<file path="config.mk">
export PLATFORM = ihp-sg13g2
export DESIGN_NAME = dmem_arbiter
export DESIGN_NICKNAME = d
export VERILOG_FILES = /design/src/rtl/dmem_arbiter.sv
export SDC_FILE = /design/constraint.sdc
export NUM_CORES = 1
export LEC_CHECK = 0
export BUFFER_PORTS_ARGS = -buffer_cell sg13g2_buf_1
export CAP_MARGIN = 40
export CORE_ASPECT_RATIO = 1.25
export CORE_MARGIN = 20
export CORE_UTILIZATION = 31
export CTS_CLUSTER_SIZE = 6
export DETAILED_ROUTE_END_ITERATION = 10
export HOLD_SLACK_MARGIN = 0.06
export PLACE_DENSITY = 0.89
export REMOVE_ABC_BUFFERS = 1
export SLEW_MARGIN = 25
export SYNTH_ARGS = -nofsm -noshare
export SYNTH_HDL_FRONTEND = slang
export SYNTH_SLANG_ARGS = --single-unit
export TNS_END_PERCENT = 30
</file>
<file path="constraint.sdc">
create_clock -name clk -period 1.1 [get_ports clk]
set_clock_uncertainty 0.05 [all_clocks]
set_input_delay 0.055 -clock clk [delete_from_list [all_inputs] [get_ports clk]]
set_output_delay 0.055 -clock clk [all_outputs]
set_load 0.03 [all_outputs]
</file>
<file path="src/rtl/dmem_arbiter.sv">
// Round-robin arbiter sharing the single-port dmem between the CPU load/store path and a DMA requester.
// Optional DMEM_ARB_LOCK_EN adds dma_lock, which lets the DMA owner ignore the hold limit.
module dmem_arbiter #(
    parameter int AW       = 32,
    parameter int DW       = 32,
    parameter int MAX_HOLD = 8
) (
    input  logic          clk,
    input  logic          rst_n,

    input  logic          cpu_req,
    input  logic [AW-1:0] cpu_addr,
    input  logic [DW-1:0] cpu_wdata,
    input  logic          cpu_we,
    input  logic [2:0]    cpu_op,
    output logic          cpu_gnt,
    output logic          cpu_stall,
    output logic          cpu_rvalid,
    output logic [DW-1:0] cpu_rdata,

    input  logic          dma_req,
    input  logic [AW-1:0] dma_addr,
    input  logic [DW-1:0] dma_wdata,
    input  logic          dma_we,
    input  logic [2:0]    dma_op,
`ifdef DMEM_ARB_LOCK_EN
    input  logic          dma_lock,
`endif
    output logic          dma_gnt,
    output logic          dma_stall,
    output logic          dma_rvalid,
    output logic [DW-1:0] dma_rdata,

    output logic [AW-1:0] dmem_addr,
    output logic [DW-1:0] dmem_wdata,
    output logic [2:0]    dmem_op,
    output logic          dmem_we,
    input  logic [DW-1:0] dmem_rdata
);

    // state    | meaning
    // IDLE     | nobody owns dmem, no grants
    // OWN_CPU  | CPU owns dmem, cpu_gnt follows cpu_req
    // OWN_DMA  | DMA owns dmem, dma_gnt follows dma_req
    typedef enum logic [1:0] {
        ST_IDLE    = 2'd0,
        ST_OWN_CPU = 2'd1,
        ST_OWN_DMA = 2'd2
    } state_t;

    localparam int HW = (MAX_HOLD > 1) ? $clog2(MAX_HOLD) : 1;
    localparam logic [HW-1:0] HOLD_LAST = HW'(MAX_HOLD - 1);

    state_t        state_q, state_d;
    logic          last_dma_q, last_dma_d;
    logic [HW-1:0] hold_cnt_q, hold_cnt_d;
    logic [1:0]    rd_pend_q, rd_pend_d;
    logic          lock_act;

`ifdef DMEM_ARB_LOCK_EN
    assign lock_act = dma_lock;
`else
    assign lock_act = 1'b0;
`endif

    always_ff @(posedge clk or negedge rst_n) begin
        if (!rst_n) begin
            state_q    <= ST_IDLE;
            last_dma_q <= 1'b1;
            hold_cnt_q <= '0;
            rd_pend_q  <= 2'b00;
        end else begin
            state_q    <= state_d;
            last_dma_q <= last_dma_d;
            hold_cnt_q <= hold_cnt_d;
            rd_pend_q  <= rd_pend_d;
        end
    end

    always_comb begin
        state_d    = state_q;
        last_dma_d = last_dma_q;
        hold_cnt_d = hold_cnt_q;
        // A grant always implies a request, so gnt alone marks an accepted transaction.
        rd_pend_d  = {dma_gnt & ~dma_we, cpu_gnt & ~cpu_we};
        case (state_q)
            ST_IDLE: begin
                if (cpu_req && dma_req) state_d = last_dma_q ? ST_OWN_CPU : ST_OWN_DMA;
                else if (cpu_req)       state_d = ST_OWN_CPU;
                else if (dma_req)       state_d = ST_OWN_DMA;
            end
            ST_OWN_CPU: begin
                if (!cpu_req)                              state_d = dma_req ? ST_OWN_DMA : ST_IDLE;
                else if (hold_cnt_q == HOLD_LAST && dma_req) state_d = ST_OWN_DMA;
                else if (hold_cnt_q != HOLD_LAST)          hold_cnt_d = hold_cnt_q + 1'b1;
            end
            ST_OWN_DMA: begin
                if (!dma_req)                                           state_d = cpu_req ? ST_OWN_CPU : ST_IDLE;
                else if (hold_cnt_q == HOLD_LAST && cpu_req && !lock_act) state_d = ST_OWN_CPU;
                else if (hold_cnt_q != HOLD_LAST)                       hold_cnt_d = hold_cnt_q + 1'b1;
            end
            default: state_d = ST_IDLE;
        endcase
        if (state_d != state_q) hold_cnt_d = '0;
        if (state_d == ST_OWN_CPU && state_q != ST_OWN_CPU) last_dma_d = 1'b0;
        if (state_d == ST_OWN_DMA && state_q != ST_OWN_DMA) last_dma_d = 1'b1;
    end

    always_comb begin
        cpu_gnt    = 1'b0;
        dma_gnt    = 1'b0;
        dmem_addr  = '0;
        dmem_wdata = '0;
        dmem_op    = 3'b000;
        dmem_we    = 1'b0;
        case (state_q)
            ST_OWN_CPU: begin
                cpu_gnt    = cpu_req;
                dmem_addr  = cpu_addr;
                dmem_wdata = cpu_wdata;
                dmem_op    = cpu_op;
                dmem_we    = cpu_req & cpu_we;
            end
            ST_OWN_DMA: begin
                dma_gnt    = dma_req;
                dmem_addr  = dma_addr;
                dmem_wdata = dma_wdata;
                dmem_op    = dma_op;
                dmem_we    = dma_req & dma_we;
            end
            default: ;
        endcase
    end

    assign cpu_stall  = cpu_req & ~cpu_gnt;
    assign dma_stall  = dma_req & ~dma_gnt;
    assign cpu_rvalid = rd_pend_q[0];
    assign dma_rvalid = rd_pend_q[1];
    assign cpu_rdata  = rd_pend_q[0] ? dmem_rdata : '0;
    assign dma_rdata  = rd_pend_q[1] ? dmem_rdata : '0;

endmodule
</file>
==> out/results.ini <==
[power_and_ir_drop]
p_per_area_nw_per_um2=418
p_clk_frac=0.063
power_frac_seq=0.169
intPower_w=0.00152
p_leak_nw=235
swShare=0.441
switching_power_w=0.00120
combPwrFrac=0.768
ir_drop_v=0.00497

[finish]
area_growth_pct=124
final_cell_mix=buf_1 (264), a22oi_1 (70), inv_1 (65), and2_1 (64), buf_8 (59)
drive_gt1_frac=0.190
fin_area_sq_um=6530
multiInputGateArea_sq_um=1800
n_antenna_cell=0
final_common_cell=buf_1
nets=801
seq_area_sq_um=397
fillers=322

[detailed_routing]
drcViolationCount=0
wl_mm=23.1
wl_per_cell_um=36.9
vias=3694
vias_per_cell=5.89
wl_metal4_mm=2.28
wl_metal2_mm=7.99
ant_nets=0
dr.pass1.iters=4
wl_metal3_mm=12.8
top_layer_used=Metal5
drtIter0Drc=404

[status]
violations=setup timing
status=finished, violations left

[clock_tree]
clk_pin_slew_worst_paths_ps=40
clock_latency_ps=160
root_buffer=buf_4
ctsHtreeMaxLevel=1
clock-sinks=8
clk_path_buf_depth=2
cts_tree=done
cts_buffers=3

[global_routing]
grt_pass1_wl_mm=26.3
grt.total_usage=0.134
first_global_vias=3116
grt-ovfl-total=0
antenna_found_initial=0
grt_max_degree=9

[logic_synthesis]
yosys.area.top_type=a22oi_1
yosysTopAreaCellShare=0.261
synthCells=288
ys_warn_count=1
syn_avg_cell_area_sq_um=10.1
synth-seq-cells=8
synth_area_sq_um=2910
seq_area_frac_synth=0.135
yosys-top-cells-area=a22oi_1 (26%), and2_1 (20%), inv_1 (14%)
yosysUniqueCellTypes=25

[timing]
period_share=1.10
setup_slack_ps=-110
slew_viol_final=0
finalHoldViolations=0
setup_viol=57
fin_tns_setup_ps=-2210
max_slew_margin=0.901
rsz0062_at_grt=true
finalCriticalPeriod_ps=1210
fmax_mhz=826
tightest_slew_ps=249
drv_fanout=0

[flow_run]
max_cap_violations=0

[critical_path]
crit_path_max_fanout=8
crit_start=state_q[0]
worst_setup_path_end_kind=primary output
arrival_ps=1110
rr_endpoint=state_q[0]
startpoint_type=flip-flop
cp.required_ps=1000
slowest_delay_ps=200
r2r_cells=6
setup.worst_path.end=dmem_wdata[5]
r2r_setup_slack_ps=30
critical_path_class=reg -> out
cpMaxStageDelayCell=dfrbpq_2
crit-reg2reg-launch=state_q[0]
crit_chain=nor2b_2 > buf_8 > buf_2 > a22oi_1 > inv_1 > buf_4

[floorplanning]
dieArea_sq_um=18800
initial_utilization=0.330
coreArea_sq_um=8820
ios=310
die_w_um=127
rows=27
die_h_um=148
nWellTaps=0

[hold_path]
min_path_cells=2
hold_path.class=in -> reg

[placed_design]
hpwl_mm=17.0
placed_cell_area_sq_um=5220
routabilityCongestion=0.799
port_buffers=309

==> kinds of logic (layout without fill, tap and decap cells) <==
logic type,count (synthesis),after routing,share of synthesized area
buf+inv,101,440,0.250
simple gates,94,94,0.303
compound gates,84,84,0.307
flops,8,8,0.135
xor+xnor,1,1,0.00499
==> synth_stat cells <==
library cell  count
a21o_1            2
a21oi_1           6
a22oi_1          70
and2_1           64
and3_1            1
and3_2            1
and4_1            1
buf_1             8
buf_2            10
buf_4             4
buf_8             5
dfrbpq_1          8
inv_1            74
nand2_1           4
nand2b_1          1
nand3_1           2
nand3b_1          2
nor2_1            8
nor2b_1           3
nor2b_2           1
nor3_2            3
nor4_1            2
o21ai_1           6
or2_2             1
xnor2_1           1
==> metrics by stage <==
stage	total power (W)	hold WS [ps]	util	worst slack [ps]	cells
floorplan	0.00123	60.9	-	-1260	261
global placement	0.00176	141	0.592	83.4	615
detailed placement	0.00180	147	0.592	37.4	615
CTS	0.00207	91.5	0.620	-26.6	623
global route	0.00283	128	0.740	-163	627
finish	0.00273	121	0.740	-110	627
==> worst min path at each step <==
stage / start / end / slack [ps]
floorplan: cpu_we / rd_pend_q[0] / 60
global placement: dma_we / rd_pend_q[1] / 140
detailed placement: dma_we / rd_pend_q[1] / 150
CTS: cpu_req / state_q[0] / 90
global route: cpu_req / state_q[0] / 130
finish: dma_req / last_dma_q / 120
==> worst max-delay path: cells and delay by family (launching register included) <==
family / cells / cell delay (ps)
buffers and inverters: 4 / 420
AO/OA/AOI/OAI: 1 / 110
flip-flops: 1 / 200
AND/OR/NAND/NOR: 1 / 200
==> what timing repair did <==
action	4_1_cts	5_1_grt
setup buffers	3	4
resized for setup	78	149
hold buffers	2	0
pin swaps	0	29
endpoints found under the hold margin	2	0
setup endpoints to repair	67	77
==> power by group through the flow <==
stage	clock (W)	combinational, W	sequential, W
after global placement	0	0.00131	0.000456
final	0.000172	0.00209	0.000460
after global routing	0.000186	0.00218	0.000464
after CTS	0.000174	0.00144	0.000454
after detailed placement	0	0.00134	0.000458
after floorplan	0	0.000759	0.000471
==> flip-flops by register name (all words and copies together), names as in the netlist <==
signal / count
last_dma_q: 1
hold_cnt_q: 3
rd_pend_q: 2
state_q: 2
==> cell type report <==
| class | count | area share |
|---|---|---|
| Timing Repair Buffer | 363 | 0.593 |
| Multi-Input combinational cell | 179 | 0.275 |
| Inverter | 74 | 0.0642 |
| Sequential cell | 8 | 0.0609 |
| Clock buffer | 3 | 0.00667 |
==> layer usage <==
layer   vias up  track usage
Metal1     1631            -
Metal2     1707        0.274
Metal3      345        0.252
Metal4       11       0.0139
Metal5        -            0
Note: power is estimated with default switching activity, not from simulation.
